--- config.mk ---
export PLATFORM = ihp-sg13g2
export DESIGN_NAME = uart_cmd_wrapper_flat
export DESIGN_NICKNAME = d
export VERILOG_FILES = /design/src/rtl/comm_pkg.sv /design/src/rtl/uart_cmd_wrapper_if.sv /design/src/rtl/uart_trcvr.sv /design/src/rtl/uart_cmd_wrapper.sv /design/src/flat_wrapper.sv
export SDC_FILE = /design/constraint.sdc
export NUM_CORES = 1
export LEC_CHECK = 0
export BUFFER_PORTS_ARGS = -buffer_cell sg13g2_buf_4
export CORE_AREA = 22 22 154 157
export CTS_BUF_LIST = sg13g2_buf_4 sg13g2_buf_8 sg13g2_buf_16
export DETAILED_ROUTE_END_ITERATION = 8
export DIE_AREA = 0 0 176 179
export PLACE_DENSITY = 0.82
export SETUP_SLACK_MARGIN = 0.1
export SYNTH_ARGS = -nofsm -noshare
export SYNTH_HDL_FRONTEND = slang
export SYNTH_SLANG_ARGS = --single-unit
--- constraint.sdc ---
create_clock -name clk -period 2.15 [get_ports clk]
set_input_delay 0.43 -clock clk [delete_from_list [all_inputs] [get_ports clk]]
set_output_delay 0.43 -clock clk [all_outputs]
set_load 0.05 [all_outputs]
--- src/rtl/comm_pkg.sv ---
// Shared types and constants for the UART command link: frame FSM states,
// command opcodes and the acknowledge byte.
package comm_pkg;

    typedef enum logic [1:0] {
        IDLE    = 2'd0,
        WAIT_HI = 2'd1,
        WAIT_LO = 2'd2
    } frame_state_t;

    localparam logic [7:0] REQ_BATT  = 8'h01;
    localparam logic [7:0] SET_PTCH  = 8'h02;
    localparam logic [7:0] SET_ROLL  = 8'h03;
    localparam logic [7:0] SET_YAW   = 8'h04;
    localparam logic [7:0] SET_THRST = 8'h05;
    localparam logic [7:0] CALIBRATE = 8'h06;
    localparam logic [7:0] EMER_LAND = 8'h07;
    localparam logic [7:0] MTRS_OFF  = 8'h08;

    localparam logic [7:0] ACK = 8'hA5;

endpackage

--- src/rtl/uart_cmd_wrapper_if.sv ---
// Host-side bus of the command wrapper: decoded frame out, response byte in.
interface uart_cmd_wrapper_if;
    logic [7:0]  cmd;
    logic [15:0] data;
    logic        cmd_rdy;
    logic        clr_cmd_rdy;
    logic        send_resp;
    logic [7:0]  resp;
    logic        resp_sent;
    logic        tx_busy;

    modport master (
        input  cmd, data, cmd_rdy, resp_sent, tx_busy,
        output clr_cmd_rdy, send_resp, resp
    );

    modport slave (
        output cmd, data, cmd_rdy, resp_sent, tx_busy,
        input  clr_cmd_rdy, send_resp, resp
    );
endinterface

--- src/rtl/uart_trcvr.sv ---
// 8N1 byte transceiver: independent receiver (synchronized, mid-bit sampling)
// and transmitter. rx_busy exists only when UART_CMD_FRAME_TIMEOUT_EN is defined.
module uart_trcvr #(
    parameter int unsigned BAUD_DIV = 2604
) (
    input  logic       clk,
    input  logic       rst_n,
    input  logic       rx,
    output logic       tx,
    output logic       rx_rdy,
    output logic [7:0] rx_data,
`ifdef UART_CMD_FRAME_TIMEOUT_EN
    output logic       rx_busy,
`endif
    input  logic       trmt,
    input  logic [7:0] tx_data,
    output logic       tx_busy,
    output logic       tx_done
);

    localparam int unsigned CNT_W = (BAUD_DIV > 2) ? $clog2(BAUD_DIV) : 1;
    localparam logic [CNT_W-1:0] BIT_LAST  = CNT_W'(BAUD_DIV - 1);
    localparam logic [CNT_W-1:0] HALF_LAST = CNT_W'(BAUD_DIV / 2 - 1);

    logic             rx_s1, rx_s2, rx_prev;
    logic             rx_act;
    logic [CNT_W-1:0] rx_cnt;
    logic [3:0]       rx_bit;
    logic [7:0]       rx_shift;

    logic [9:0]       tx_shift;
    logic [CNT_W-1:0] tx_cnt;
    logic [3:0]       tx_bit;

    // Receiver: bit 0 is the start bit, 1..8 data (LSB first), 9 the stop bit.
    always_ff @(posedge clk or negedge rst_n) begin
        if (!rst_n) begin
            rx_s1    <= 1'b1;
            rx_s2    <= 1'b1;
            rx_prev  <= 1'b1;
            rx_act   <= 1'b0;
            rx_cnt   <= '0;
            rx_bit   <= '0;
            rx_shift <= '0;
            rx_rdy   <= 1'b0;
            rx_data  <= '0;
        end else begin
            rx_s1   <= rx;
            rx_s2   <= rx_s1;
            rx_prev <= rx_s2;
            rx_rdy  <= 1'b0;
            if (!rx_act) begin
                if (rx_prev && !rx_s2) begin
                    rx_act <= 1'b1;
                    rx_cnt <= HALF_LAST;
                    rx_bit <= '0;
                end
            end else if (rx_cnt != '0) begin
                rx_cnt <= rx_cnt - CNT_W'(1);
            end else begin
                rx_cnt <= BIT_LAST;
                rx_bit <= rx_bit + 4'd1;
                if (rx_bit == 4'd0) begin
                    if (rx_s2) rx_act <= 1'b0;   // glitch, not a real start bit
                end else if (rx_bit < 4'd9) begin
                    rx_shift <= {rx_s2, rx_shift[7:1]};
                end else begin
                    rx_act <= 1'b0;
                    if (rx_s2) begin
                        rx_rdy  <= 1'b1;
                        rx_data <= rx_shift;
                    end
                end
            end
        end
    end

`ifdef UART_CMD_FRAME_TIMEOUT_EN
    assign rx_busy = rx_act;
`endif

    // Transmitter: the shift register idles all-ones so the line idles high.
    always_ff @(posedge clk or negedge rst_n) begin
        if (!rst_n) begin
            tx_shift <= '1;
            tx_cnt   <= '0;
            tx_bit   <= '0;
            tx_busy  <= 1'b0;
            tx_done  <= 1'b0;
        end else begin
            tx_done <= 1'b0;
            if (!tx_busy) begin
                if (trmt) begin
                    tx_shift <= {1'b1, tx_data, 1'b0};
                    tx_cnt   <= BIT_LAST;
                    tx_bit   <= '0;
                    tx_busy  <= 1'b1;
                end
            end else if (tx_cnt != '0) begin
                tx_cnt <= tx_cnt - CNT_W'(1);
            end else begin
                tx_cnt   <= BIT_LAST;
                tx_shift <= {1'b1, tx_shift[9:1]};
                if (tx_bit == 4'd9) begin
                    tx_busy <= 1'b0;
                    tx_done <= 1'b1;
                end else begin
                    tx_bit <= tx_bit + 4'd1;
                end
            end
        end
    end

    assign tx = tx_shift[0];

endmodule

--- src/rtl/uart_cmd_wrapper.sv ---
// Three-byte command frame decoder and response sender over a UART link.
// Define UART_CMD_FRAME_TIMEOUT_EN to abandon partial frames after an idle RX line.
module uart_cmd_wrapper
    import comm_pkg::*;
#(
    parameter int unsigned BAUD_DIV     = 2604,
    parameter int unsigned TIMEOUT_BITS = 40
) (
    input  logic                clk,
    input  logic                rst_n,
    input  logic                RX,
    output logic                TX,
    uart_cmd_wrapper_if.slave   bus
);

    if (BAUD_DIV < 4 || TIMEOUT_BITS == 0) begin : g_bad_cfg
        $error("uart_cmd_wrapper: BAUD_DIV must be >= 4 and TIMEOUT_BITS nonzero");
    end

    frame_state_t state, state_nxt;
    logic         rx_rdy;
    logic [7:0]   rx_data;
    logic         ld_cmd_c, ld_hi_c, ld_lo_c;
    logic [7:0]   cmd_shadow, hi_shadow;
    logic         tx_busy, tx_done;

`ifdef UART_CMD_FRAME_TIMEOUT_EN
    localparam int unsigned TO_CLKS = TIMEOUT_BITS * BAUD_DIV;
    localparam int unsigned TO_W    = $clog2(TO_CLKS + 1);

    logic            rx_busy;
    logic [TO_W-1:0] to_cnt;
    logic            timeout_c;

    // Idle time on RX while a frame is partially received.
    always_ff @(posedge clk or negedge rst_n) begin
        if (!rst_n)                          to_cnt <= '0;
        else if (state == IDLE || rx_busy)   to_cnt <= '0;
        else if (!timeout_c)                 to_cnt <= to_cnt + TO_W'(1);
    end

    assign timeout_c = (to_cnt == TO_W'(TO_CLKS - 1));
`endif

    uart_trcvr #(.BAUD_DIV(BAUD_DIV)) u_trcvr (
        .clk     (clk),
        .rst_n   (rst_n),
        .rx      (RX),
        .tx      (TX),
        .rx_rdy  (rx_rdy),
        .rx_data (rx_data),
`ifdef UART_CMD_FRAME_TIMEOUT_EN
        .rx_busy (rx_busy),
`endif
        .trmt    (bus.send_resp),
        .tx_data (bus.resp),
        .tx_busy (tx_busy),
        .tx_done (tx_done)
    );

    assign bus.tx_busy   = tx_busy;
    assign bus.resp_sent = tx_done;

    always_ff @(posedge clk or negedge rst_n) begin
        if (!rst_n) state <= IDLE;
        else        state <= state_nxt;
    end

    always_comb begin
        state_nxt = state;
        if (rx_rdy) begin
            case (state)
                IDLE:    state_nxt = WAIT_HI;
                WAIT_HI: state_nxt = WAIT_LO;
                WAIT_LO: state_nxt = IDLE;
                default: state_nxt = IDLE;
            endcase
        end
`ifdef UART_CMD_FRAME_TIMEOUT_EN
        else if (timeout_c) begin
            state_nxt = IDLE;
        end
`endif
    end

    always_comb begin
        ld_cmd_c = 1'b0;
        ld_hi_c  = 1'b0;
        ld_lo_c  = 1'b0;
        if (rx_rdy) begin
            ld_cmd_c = (state == IDLE);
            ld_hi_c  = (state == WAIT_HI);
            ld_lo_c  = (state == WAIT_LO);
        end
    end

    // Shadow bytes are only published when the whole frame has arrived.
    always_ff @(posedge clk or negedge rst_n) begin
        if (!rst_n) begin
            cmd_shadow  <= '0;
            hi_shadow   <= '0;
            bus.cmd     <= '0;
            bus.data    <= '0;
            bus.cmd_rdy <= 1'b0;
        end else begin
            if (ld_cmd_c) cmd_shadow <= rx_data;
            if (ld_hi_c)  hi_shadow  <= rx_data;
            if (ld_lo_c) begin
                bus.cmd     <= cmd_shadow;
                bus.data    <= {hi_shadow, rx_data};
                bus.cmd_rdy <= 1'b1;
            end else if (bus.clr_cmd_rdy || ld_cmd_c) begin
                bus.cmd_rdy <= 1'b0;
            end
        end
    end

endmodule
--- src/flat_wrapper.sv ---
// flat-port wrapper written by rule: the top's interface ports become plain ports
module uart_cmd_wrapper_flat import comm_pkg::*;
#(
    parameter int unsigned BAUD_DIV     = 2604,
    parameter int unsigned TIMEOUT_BITS = 40
)
  (clk, rst_n, RX, TX, bus_cmd, bus_data, bus_cmd_rdy, bus_resp_sent, bus_tx_busy, bus_clr_cmd_rdy, bus_send_resp, bus_resp);
  uart_cmd_wrapper_if bus_i ();
  input  logic clk;
  input  logic rst_n;
  input  logic RX;
  output logic TX;
  output wire logic [$bits(bus_i.cmd)-1:0] bus_cmd;
  output wire logic [$bits(bus_i.data)-1:0] bus_data;
  output wire logic [$bits(bus_i.cmd_rdy)-1:0] bus_cmd_rdy;
  output wire logic [$bits(bus_i.resp_sent)-1:0] bus_resp_sent;
  output wire logic [$bits(bus_i.tx_busy)-1:0] bus_tx_busy;
  input wire logic [$bits(bus_i.clr_cmd_rdy)-1:0] bus_clr_cmd_rdy;
  input wire logic [$bits(bus_i.send_resp)-1:0] bus_send_resp;
  input wire logic [$bits(bus_i.resp)-1:0] bus_resp;
  assign bus_cmd = bus_i.cmd;
  assign bus_data = bus_i.data;
  assign bus_cmd_rdy = bus_i.cmd_rdy;
  assign bus_resp_sent = bus_i.resp_sent;
  assign bus_tx_busy = bus_i.tx_busy;
  assign bus_i.clr_cmd_rdy = bus_clr_cmd_rdy;
  assign bus_i.send_resp = bus_send_resp;
  assign bus_i.resp = bus_resp;
  uart_cmd_wrapper #(.BAUD_DIV(BAUD_DIV), .TIMEOUT_BITS(TIMEOUT_BITS)) u_core (.clk(clk), .rst_n(rst_n), .RX(RX), .TX(TX), .bus(bus_i));
endmodule
Yosys cells after proc, flatten, opt, wreduce, memory -nomap -nowiden. Index checks and enable logic that the tools add are counted. Widths: inputs -> output; s select.

Register bits after elaboration: 108. Input bits: 13. Word-level logic and storage cells: 89.

Add/subtract/negate cells: 4. $lt $le $gt $ge: 1. Eq/ne operators: 6. Mux-type cells: 40. Bitwise gates (word level): 3. Reductions and logical operators: 15.

Operators by type and width (number): $mux 12 (6); $mux 10 (3); $mux 4 (7); $reduce_bool 12->1 (2); $sub 12x1->12 const B (2); $mux 1 (23); $add 4x1->4 const B (2); $ne 2x2->1 const B (3); $reduce_bool 2->1 (3); $reduce_and 5->1 (1); $eq 4x4->1 const B (1); $logic_not 4->1 (1); $lt 4x4->1 const B (1); $pmux 2 s2 (1); $reduce_and 2->1 (2); $reduce_and 4->1 (1); $not 1->1 (3); $reduce_and 3->1 (1); $eq 2x1->1 const B (1); $eq 2x2->1 const B (1); $logic_not 2->1 (1); $logic_and 1x1->1 (1); $logic_not 1->1 (1); $logic_or 1x1->1 (1).

Logic depth before layout (Yosys ltp). Gate-level depths: netlist of the first run.

Word-level depth: 5. Gate-level depth with buffers: 7. Gate-level depth less buffers: 5.

Cells and area by module. A second synthesis of the first run with hierarchy kept.

Cells, all modules: 397. Area, all modules: 8590.8 um^2.

By module, submodules not included: uart_trcvr (instances 1, cells an instance 300, area each 5593.5 um^2, sequential area each 3135.3 um^2); uart_cmd_wrapper (instances 1, cells an instance 97, area each 2997.4 um^2, sequential area each 2106.5 um^2).

Worst setup path before layout of the first run. Ideal clock, no wire load.

Path type: register to register. Start point: reg u_core.u_trcvr.tx_busy. End point: reg u_core.u_trcvr.tx_shift[0]. Arrival: 1.057 ns. Path slack: 0.949 ns. Stages on the path, launching flop included: 7. Period minus slack after synthesis: 1.201 ns. Path through: dfrbpq_1 -> buf_1 -> inv_1 -> buf_1 -> buf_1 -> nor4_1 -> a221oi_1.

Cells in the longest elaborated chain, start to end: 2. Elaborated cells between the ends (all ways): 4.

RTL lines: from (decl) (line uart_trcvr.sv:17) `output logic tx_busy,`; from (signal assigned) (line uart_trcvr.sv:88) `tx_busy <= 1'b0;`; from (signal assigned) (line uart_trcvr.sv:97) `tx_busy <= 1'b1;`; from (signal assigned) (line uart_trcvr.sv:105) `tx_busy <= 1'b0;`; $ne 2x2->1 (no line) / $reduce_bool 2->1 (equally long branches); $reduce_and 2->1 (no line); to (signal assigned) (line uart_trcvr.sv:94) `tx_shift <= {1'b1, tx_data, 1'b0};`; to (signal assigned) (line uart_trcvr.sv:103) `tx_shift <= {1'b1, tx_shift[9:1]};`; to (decl) (line uart_trcvr.sv:31) `logic [9:0] tx_shift;`.

Parallel ways exist; a longest one is shown, timed or not. A chain may end at the register's enable or synchronous reset.

Worst setup path in the final report of the first run.
Start point: reg u_core.u_trcvr.tx_cnt[0]. End point: reg u_core.u_trcvr.tx_shift[4].

Cells in the longest elaborated chain, start to end: 3.

RTL lines: from (decl) (line uart_trcvr.sv:32) `logic [CNT_W-1:0] tx_cnt;`; from (signal assigned) (line uart_trcvr.sv:100) `tx_cnt <= tx_cnt - CNT_W'(1);`; $reduce_bool 12->1 (line uart_trcvr.sv:99) `end else if (tx_cnt != '0) begin`; $ne 2x2->1 (no line); $reduce_and 2->1 (no line).

No other way between the ends.

==> results.yml, run 1 <==
outcome:
  status: "finished with violations"
  violations: "max-fanout violations"
route:
  metal2Wirelength_microns: 7110
  viasPerCell: 6.59
  route.metal3.wl_microns: 5410
  drtIter0Drc: 223
  metal4_wirelength_microns: 432
  ant_nets: 0
  first_pass_iters: 4
  wl_microns: 13000
  drc: 0
  wire_per_inst_microns: 27.3
  num_vias: 3129
timing:
  clock_skew_ns: 0.00273
  drv_fanout: 1
  period_minus_slack_ns: 1.65
  slew_viol_final: 0
  rsz0062_at_grt: "false"
  setup_tns_ns: 0
  max_freq_mhz: 607
  worstMarginPinSlew_ns: 0.391
  setup_viol: 0
  timing.final.crit_share: 0.767
  slew_headroom: 0.844
  final-hold-violation-count: 0
clock_network:
  cts_made_buffers: 17
  cts_setup_buffers: 0
  clock_latency_ns: 0.46
  clockBufferDepth: 2
  cts-root-buf: "buf_4"
  cts_hold_buf: 0
  cts_resized: 0
  cts_sinks: 107
  clk_pin_slew_worst_paths_ns: 0.04
  cts_tree: "done"
  htree_levels: 4
worst_setup_path:
  critPathArrivalTime_ns: 1.99
  rr_startpoint: "u_core.u_trcvr.tx_cnt[0]"
  critPathKind: "reg2reg"
  cp_data_required_time_ns: 2.49
  cp-end-kind: "register"
  r2r_setup_slack_ns: 0.50
  crit_start: "u_core.u_trcvr.tx_cnt[0]"
  worst_r2r_path_depth: 5
  cp-endpoint: "u_core.u_trcvr.tx_shift[4]"
  cp-start-kind: "register"
  r2r_end: "u_core.u_trcvr.tx_shift[4]"
  cp_max_fo: 7
power_and_ir_drop:
  p_leak_nw: 543
  p_clk_frac: 0.323
  swShare: 0.181
  powerDensity_nw_per_um2: 525
  seq_power_share: 0.594
  power_frac_comb: 0.084
  irDropWorstVdd_uv: 3380
  p_int_w: 0.00431
  switchingPower_w: 0.000952
synth:
  ys_ff_latch: 107
  syn_area_per_cell_sq_um: 21.7
  yosys_warnings: 1
  syn_nets: 408
  syn_inst: 395
  yosysUniqueCellTypes: 36
  syn_area_sq_um: 8580
  yosys_most_used_dff: "dfrbpq_1"
  ys_seq_area_frac: 0.611
final_layout:
  final_common_cell: "dfrbpq_1"
  insertedDiodeCount: 0
  layout-drive-gt1-share: 0.141
  layout_common_cells: "dfrbpq_1 (107), mux2_1 (68), buf_4 (41)"
  post-route-util: 0.576
  n_fill_cell: 827
  multi_input_area_sq_um: 3060
  fin_nets: 485
  syn_to_final_growth_pct: 16.9
  fin_cells: 475
  seqCellArea_sq_um: 5240
grt:
  grt_pass1_vias: 3352
  gr-usage-all-layers: 0.0596
  overflow: 0
  grt_max_degree: 17
  grt_first_pass_wirelength_microns: 21500
  antenna_found_initial: 0
job:
  cap_violations: 0
die:
  io-pin-count: 41
  fp.dieArea_sq_um: 31500
  core_sq_um: 17400
  start_util: 0.493
  dieHeight_microns: 179
  fp.dieW_microns: 176
  n_tap_cell: 0
  row_count: 35
hold_path:
  hold_path_class: "in2reg"
  holdCritStartpoint: "RX"
placement:
  dp_cells: 453
  place_congestion: 0.522
  dp_hpwl_microns: 9490
  port_buffers: 40
metal layers:
layer	track usage	vias to the layer above	part of all wire
Metal5	0	-	0
Metal4	0	0	0.033
Metal3	0.0884	84	0.42
Metal2	0.159	1403	0.55
Metal1	-	1642	-
kinds of logic (layout without fill, tap and decap cells):
| logic type | after synthesis | after routing | synth area share |
|---|---|---|---|
| buffers and inverters | 37 | 117 | 0.0321 |
| DFF | 107 | 107 | 0.611 |
| and+or+nand+nor | 119 | 119 | 0.134 |
| muxes | 68 | 68 | 0.144 |
| xor gates and xnor gates | 10 | 10 | 0.0169 |
| AOI/OAI and AO/OA | 54 | 54 | 0.0623 |
worst min path at each step:
stage                           end  slack (ns)  cells after the start
2_1_floorplan  u_core.u_trcvr.rx_s2        0.18                      0
3_3_place_gp   u_core.u_trcvr.rx_s2        0.19                      0
6_report       u_core.u_trcvr.rx_s1        0.09                      2
3_5_place_dp   u_core.u_trcvr.rx_s2        0.18                      0
5_1_grt        u_core.u_trcvr.rx_s1        0.06                      2
4_1_cts        u_core.u_trcvr.rx_s1        0.07                      2
power by group through the flow:
stage	clock network, W	logic, W	registers (W)
floorplan	0	0.000324	0.00311
global placement	0	0.000412	0.00313
detailed placement	0	0.000433	0.00315
CTS	0.00173	0.000441	0.00312
global route	0.00180	0.000498	0.00314
finish	0.00170	0.000441	0.00313
critical path, cell delays in order, from the launching register on:
cell	delay, ns
dfrbpq_1	0.25
nor4_2	0.32
nand2_2	0.19
o21ai_1	0.38
buf_1	0.21
mux2_1	0.18
Yosys cell counts, drive strengths merged, types with 8 or more instances:
cell      n  area (sq um)
mux2     68          1230
inv      22           132
a21oi    15           136
dfrbpq  107          5240
nor4      9           131
nor2     28           203
o21ai    24           218
a22oi     8          86.8
nand2b    8          72.6
nand3    18           163
buf      15           143
nand2    14           105
per-stage QoR:
step | total power (W) | hold slack, ns | instance area, sq um | setup WS, ns
final | 0.00527 | 0.0885 | 10000 | 0.501
after global routing | 0.00544 | 0.0633 | 10000 | 0.407
after CTS | 0.00529 | 0.0741 | 10000 | 0.513
after detailed placement | 0.00358 | 0.184 | 9260 | 0.532
after global placement | 0.00355 | 0.185 | 9260 | 0.632
after floorplan | 0.00344 | 0.184 | 8580 | 0.949
state kept, by name, summed over array words and instances, names as in the netlist, 8 cells and up:
signal                   count
u_core.u_trcvr.rx_shift      8
u_core.u_trcvr.rx_data       8
u_core.cmd_shadow            8
u_core.bus.data             16
u_core.u_trcvr.tx_cnt       12
u_core.u_trcvr.tx_shift      9
u_core.u_trcvr.rx_cnt       12
u_core.bus.cmd               8
u_core.hi_shadow             8
cell type report:
| class | instances | share of cell area |
|---|---|---|
| multi-input combinational | 251 | 0.305 |
| clock buffer | 17 | 0.0738 |
| sequential | 107 | 0.523 |
| clock inverter | 5 | 0.00271 |
| inverter | 22 | 0.0132 |
| timing repair buffer | 73 | 0.0820 |
Power figures use the tool's default switching activity.
==> run 2: changes to the inputs <==
--- a/config.mk
+++ b/config.mk
@@ -10,7 +10,7 @@
 export CTS_BUF_LIST = sg13g2_buf_4 sg13g2_buf_8 sg13g2_buf_16
 export DETAILED_ROUTE_END_ITERATION = 8
 export DIE_AREA = 0 0 176 179
-export PLACE_DENSITY = 0.82
+export PLACE_DENSITY = 0.85
 export SETUP_SLACK_MARGIN = 0.1
 export SYNTH_ARGS = -nofsm -noshare
 export SYNTH_HDL_FRONTEND = slang
==> constraint.sdc (replaced) <==
create_clock -name clk -period 1.5 [get_ports clk]
set_input_delay 0.3 -clock clk [delete_from_list [all_inputs] [get_ports clk]]
set_output_delay 0.3 -clock clk [all_outputs]
set_load 0.05 [all_outputs]
==> run 2 against run 1 <==
Net effect:
- the flow still finishes with violations (max-fanout violations)
- highest routed layer unchanged
- first-iteration DRC count is 28% lower
- utilization is 0.51 points higher
- clock power increased by 42%
- final cell count up 1.5%
- routed wire length up 0.77%
- largest cell class unchanged
==> results.yml, run 2 (synthesized netlist as in run 1, its figures left out) <==
grt:
  grt_pass1_vias: 3226
  grt_max_degree: 17
  gr-usage-all-layers: 0.0583
  antenna_found_initial: 0
  grt_first_pass_wirelength_microns: 21000
  overflow: 0
power_and_ir_drop:
  p_clk_frac: 0.320
  p_leak_nw: 539
  irDropWorstVdd_uv: 5850
  swShare: 0.180
  power_frac_comb: 0.086
  seq_power_share: 0.594
  total_power_w: 0.00756
  switchingPower_w: 0.00136
  p_int_w: 0.00619
  powerDensity_nw_per_um2: 747
route:
  drtIter0Drc: 161
  num_vias: 3157
  ant_nets: 0
  viasPerCell: 6.55
  first_pass_iters: 4
  wl_microns: 13100
  drc: 0
  wire_per_inst_microns: 27.1
die:
  row_count: 35
  n_tap_cell: 0
  core_sq_um: 17400
  io-pin-count: 41
  dieHeight_microns: 179
  start_util: 0.493
  fp.dieArea_sq_um: 31500
  fp.dieW_microns: 176
clock_network:
  cts_sinks: 107
  cts_tree: "done"
  cts-root-buf: "buf_4"
  clockBufferDepth: 2
  clock_latency_ns: 0.46
  clk_pin_slew_worst_paths_ns: 0.04
  cts_setup_buffers: 0
  cts_made_buffers: 17
  htree_levels: 4
timing:
  setup_viol: 0
  period_minus_slack_ns: 1.35
  setup_tns_ns: 0
  slew_headroom: 0.869
  rsz0062_at_grt: "true"
  timing.hold.ws_ns: 0.0516
  final-hold-violation-count: 0
  clock_skew_ns: 0.00503
  slew_viol_final: 0
  max_freq_mhz: 741
  drv_fanout: 1
  worstMarginPinSlew_ns: 0.327
  timing.final.crit_share: 0.899
placement:
  dp_hpwl_microns: 9720
  place_congestion: 0.533
  place_area_sq_um: 9310
  port_buffers: 40
final_layout:
  multi_input_area_sq_um: 3070
  fin_nets: 492
  postLayoutCellArea_sq_um: 10100
  syn_to_final_growth_pct: 17.9
  largestRegisters: "u_core.bus.data (16), u_core.u_trcvr.rx_cnt (12), u_core.u_trcvr.tx_cnt (12)"
  n_fill_cell: 820
  seqCellArea_sq_um: 5240
  top_register: "u_core.bus.data"
  insertedDiodeCount: 0
  layout-drive-gt1-share: 0.156
  post-route-util: 0.581
  largest_reg_flops: 16
  layout_common_cells: "dfrbpq_1 (107), mux2_1 (68), buf_4 (41)"
  final_common_cell: "dfrbpq_1"
worst_setup_path:
  rr_startpoint: "u_core.u_trcvr.rx_cnt[7]"
  crit_start: "u_core.u_trcvr.rx_cnt[7]"
  cp-start-kind: "register"
  cp_data_required_time_ns: 1.84
  critPathKind: "reg2reg"
  cp-end-kind: "register"
  cp_max_fo: 7
  critPathArrivalTime_ns: 1.69
outcome:
  violations: "max-fanout violations"
  status: "finished with violations"
hold_path:
  hold_path_class: "in2async"
job:
  cap_violations: 0
-- run 2: layout make-up --
| cell class | count | share of cell area |
|---|---|---|
| clock buffer | 17 | 0.0732 |
| multi-input combinational | 251 | 0.303 |
| inverter | 22 | 0.0131 |
| sequential | 107 | 0.518 |
| timing repair buffer | 80 | 0.0895 |
| clock inverter | 5 | 0.00269 |
-- run 2: power groups by stage --
| stage | Combinational, W | Clock (W) | Sequential [W] |
|---|---|---|---|
| after floorplan | 0.000464 | 0 | 0.00446 |
| after global placement | 0.000599 | 0 | 0.00449 |
| after detailed placement | 0.000639 | 0 | 0.00452 |
| after CTS | 0.000646 | 0.00245 | 0.00448 |
| after global routing | 0.000729 | 0.00257 | 0.00451 |
| final | 0.000652 | 0.00241 | 0.00449 |
-- run 2: layer usage --
| layer | up-vias | global-route usage | wire length, microns |
|---|---|---|---|
| Metal1 | 1663 | - | - |
| Metal3 | 60 | 0.0855 | 5480 |
| Metal4 | 0 | 0 | 263 |
| Metal2 | 1434 | 0.157 | 7320 |
| Metal5 | - | 0 | 0 |
-- run 2: worst max-delay path: stages, from the launching register on --
cell	delay (ns)
dfrbpq_1	0.24
nor4_2	0.23
nand2b_1	0.18
or4_2	0.39
inv_8	0.04
mux2_1	0.15
-- run 2: stage by stage --
step	setup slack [ns]	instances
after CTS	0.125	482
after detailed placement	0.161	459
after floorplan	0.299	395
after global routing	0.0785	482
final	0.151	482
after global placement	0.214	459
-- run 2: path summary, 6_finish.rpt --
kind,endpoint,slack [ns],cells past startpoint
setup reg to reg,u_core.u_trcvr.rx_data[3],0.15,5
hold reg to reg,u_core.u_trcvr.rx_s2,0.20,0
setup / recovery,u_core.u_trcvr.rx_data[3],0.15,5
max in group asynchronous,u_core.hi_shadow[5],1.01,3
hold / removal,u_core.u_trcvr.rx_cnt[7],0.05,1
min in group clk,u_core.u_trcvr.tx_shift[8],0.05,3
-- run 2: repair_timing --
action	4_1_cts	5_1_grt
gates resized for setup	1	6
endpoints found under the hold margin	1	0
hold buffers	1	0
pin swaps	0	0
endpoints found under the setup margin	1	14
==> run 3: changes to the inputs <==
--- a/config.mk
+++ b/config.mk
@@ -5,12 +5,13 @@
 export SDC_FILE = /design/constraint.sdc
 export NUM_CORES = 1
 export LEC_CHECK = 0
+export ABC_AREA = 1
 export BUFFER_PORTS_ARGS = -buffer_cell sg13g2_buf_4
-export CORE_AREA = 22 22 154 157
+export CORE_AREA = 22 22 153 156
 export CTS_BUF_LIST = sg13g2_buf_4 sg13g2_buf_8 sg13g2_buf_16
 export DETAILED_ROUTE_END_ITERATION = 8
-export DIE_AREA = 0 0 176 179
-export PLACE_DENSITY = 0.85
+export DIE_AREA = 0 0 175 178
+export PLACE_DENSITY = 0.84
 export SETUP_SLACK_MARGIN = 0.1
 export SYNTH_ARGS = -nofsm -noshare
 export SYNTH_HDL_FRONTEND = slang
==> run 3 against run 2 <==
Net effect:
- the flow finishes with violations (max-fanout violations, negative setup slack)
- clock-buffer cell count did not move
- flip-flop and latch count did not move
- die area fell by 1.1%
- critical endpoint is now u_core.u_trcvr.rx_data[5]
- via count rose by 36%
- routed wire length rose by 42%
- design area rose by 11%
- critical path type unchanged
==> results.yml, run 3 <==
outcome:
  status: "finished with violations"
  violations: "max-fanout violations, negative setup slack"
clock_network:
  clk_pin_slew_worst_paths_ns: 0.04
  cts_sinks: 107
  clockBufferDepth: 2
  cts_made_buffers: 17
  cts-root-buf: "buf_4"
  cts_tree: "done"
  htree_levels: 4
  clock_latency_ns: 0.46
synth:
  syn_area_sq_um: 8420
  yosysMostFrequentCell: "nand2_1"
  synth_common_cells: "nand2_1 (112), dfrbpq_1 (107), o21ai_1 (69)"
  yosysTopAreaCellShare: 0.623
  yosys-top-cells-area: "dfrbpq_1 (62%), nand2_1 (9.7%), o21ai_1 (7.4%)"
  syn_area_per_cell_sq_um: 17.7
  ys_seq_area_frac: 0.623
  yosys_most_used_dff: "dfrbpq_1"
  yosys_warnings: 1
  ys_ff_latch: 107
  syn_inst: 475
  syn_nets: 488
  yosysUniqueCellTypes: 29
  netlist.top_cell.by_area: "dfrbpq_1"
timing:
  setup_viol: 51
  setup_slack_ns: -0.150
  slew_viol_final: 0
  slew_headroom: 0.824
  setup_tns_ns: -4.23
  period_minus_slack_ns: 1.65
  final-hold-violation-count: 0
  timing.final.crit_share: 1.10
  drv_fanout: 1
  clock_skew_ns: 0.00479
  worstMarginPinSlew_ns: 0.441
  rsz0062_at_grt: "true"
  timing.hold.ws_ns: 0.0387
  max_freq_mhz: 606
final_layout:
  post-route-util: 0.653
  largestRegisters: "u_core.bus.data (16), u_core.u_trcvr.rx_cnt (12), u_core.u_trcvr.tx_cnt (12)"
  final_common_cell: "buf_1"
  largest_reg_flops: 16
  syn_to_final_growth_pct: 34.0
  insertedDiodeCount: 0
  fin_cells: 679
  layout_common_cells: "buf_1 (115), dfrbpq_1 (102), o21ai_1 (69)"
  top_register: "u_core.bus.data"
  fin_nets: 689
  layout-drive-gt1-share: 0.261
worst_setup_path:
  r2r_end: "u_core.u_trcvr.rx_data[5]"
  rr_startpoint: "u_core.u_trcvr.rx_cnt[0]"
  cp-endpoint: "u_core.u_trcvr.rx_data[5]"
  cp-end-kind: "register"
  worst_r2r_path_depth: 15
  critPathKind: "reg2reg"
  cp_data_required_time_ns: 1.85
  crit_start: "u_core.u_trcvr.rx_cnt[0]"
  cp-start-kind: "register"
  critPathArrivalTime_ns: 2.00
  r2r_setup_slack_ns: -0.15
  cp_max_fo: 7
die:
  start_util: 0.487
  core_sq_um: 17300
  fp.dieArea_sq_um: 31200
  io-pin-count: 41
  row_count: 35
  dieHeight_microns: 178
  fp.dieW_microns: 175
  n_tap_cell: 0
route:
  drc: 0
  ant_nets: 0
  wl_microns: 18500
  wire_per_inst_microns: 27.2
  first_pass_iters: 5
  drtIter0Drc: 350
  num_vias: 4288
  viasPerCell: 6.32
placement:
  place_congestion: 0.496
  port_buffers: 40
  dp_slack_ns: -0.0505
  dp_hpwl_microns: 9880
  dp_cells: 554
power_and_ir_drop:
  powerDensity_nw_per_um2: 699
  irDropWorstVdd_uv: 6760
  p_leak_nw: 484
grt:
  antenna_found_initial: 0
  grt_pass1_vias: 3945
  grt_max_degree: 17
  overflow: 0
  grt_first_pass_wirelength_microns: 26300
  gr-usage-all-layers: 0.0744
hold_path:
  hold_path_class: "in2reg"
  holdCritStartpoint: "bus_clr_cmd_rdy"
job:
  cap_violations: 0
run 3: worst min path at each step:
stage | end | depth (start not counted)
2_1_floorplan | u_core.u_trcvr.rx_s2 | 0
3_3_place_gp | u_core.u_trcvr.rx_s2 | 0
3_5_place_dp | u_core.u_trcvr.rx_s2 | 0
4_1_cts | u_core.bus.cmd_rdy | 3
5_1_grt | u_core.bus.cmd_rdy | 3
6_report | u_core.bus.cmd_rdy | 3
run 3: final cells by class:
type | instances | area, sq um
fillers | 715 | 5990
repair buffers | 193 | 1970
clock buffers | 17 | 740
inverters | 52 | 296
multi-input cells | 305 | 3000
clock inverters | 5 | 27.2
flip-flops and latches | 107 | 5250
run 3: repair_timing:
action                                  CTS  global route
setup buffers                            83            18
endpoints found under the setup margin   40            56
pin swaps                                25            26
hold buffers                              2             0
resized for setup                        24            78
hold endpoints to repair                  2             0
run 3: stage by stage:
stage / total power, W / instance area (sq um)
finish: 0.00789 / 11300
global route: 0.00812 / 11300
CTS: 0.00764 / 10800
detailed placement: 0.00501 / 9280
global placement: 0.00497 / 9280
floorplan: 0.00483 / 8420
run 3: logic make-up after synthesis:
| logic type | synth area share |
|---|---|
| XOR/XNOR | 0.0103 |
| multiplexers | 0.0345 |
| AND/OR/NAND/NOR | 0.188 |
| flip-flops | 0.623 |
| AO/OA/AOI/OAI | 0.0968 |
| buffers and inverters | 0.0474 |
run 3: critical path, stage by stage (launching register included):
cell and delay [ns]:
dfrbpq_2 0.19, nor2_2 0.07, nand2_2 0.07, nor4_2 0.14
buf_2 0.12, nand2b_2 0.07, nor2_2 0.06, nand3_1 0.08
buf_4 0.10, nor2_2 0.09, nand2_2 0.09, nor2_2 0.14
nand2_2 0.11, buf_8 0.12, nand2_2 0.03, nand2_1 0.05
run 3: layer usage:
| metal | wire, microns | GRT usage | vias up |
|---|---|---|---|
| Metal5 | 7 | 0 | - |
| Metal1 | - | - | 2044 |
| Metal3 | 6410 | 0.0927 | 271 |
| Metal2 | 10300 | 0.212 | 1971 |
| Metal4 | 1810 | 0.0104 | 2 |
run 3: report_power, final:
group / internal, W / switching (W)
combinational: 0.000456 / 0.000486
clock: 0.00164 / 0.000832
sequential: 0.00428 / 0.000191
total: 0.00638 / 0.00151
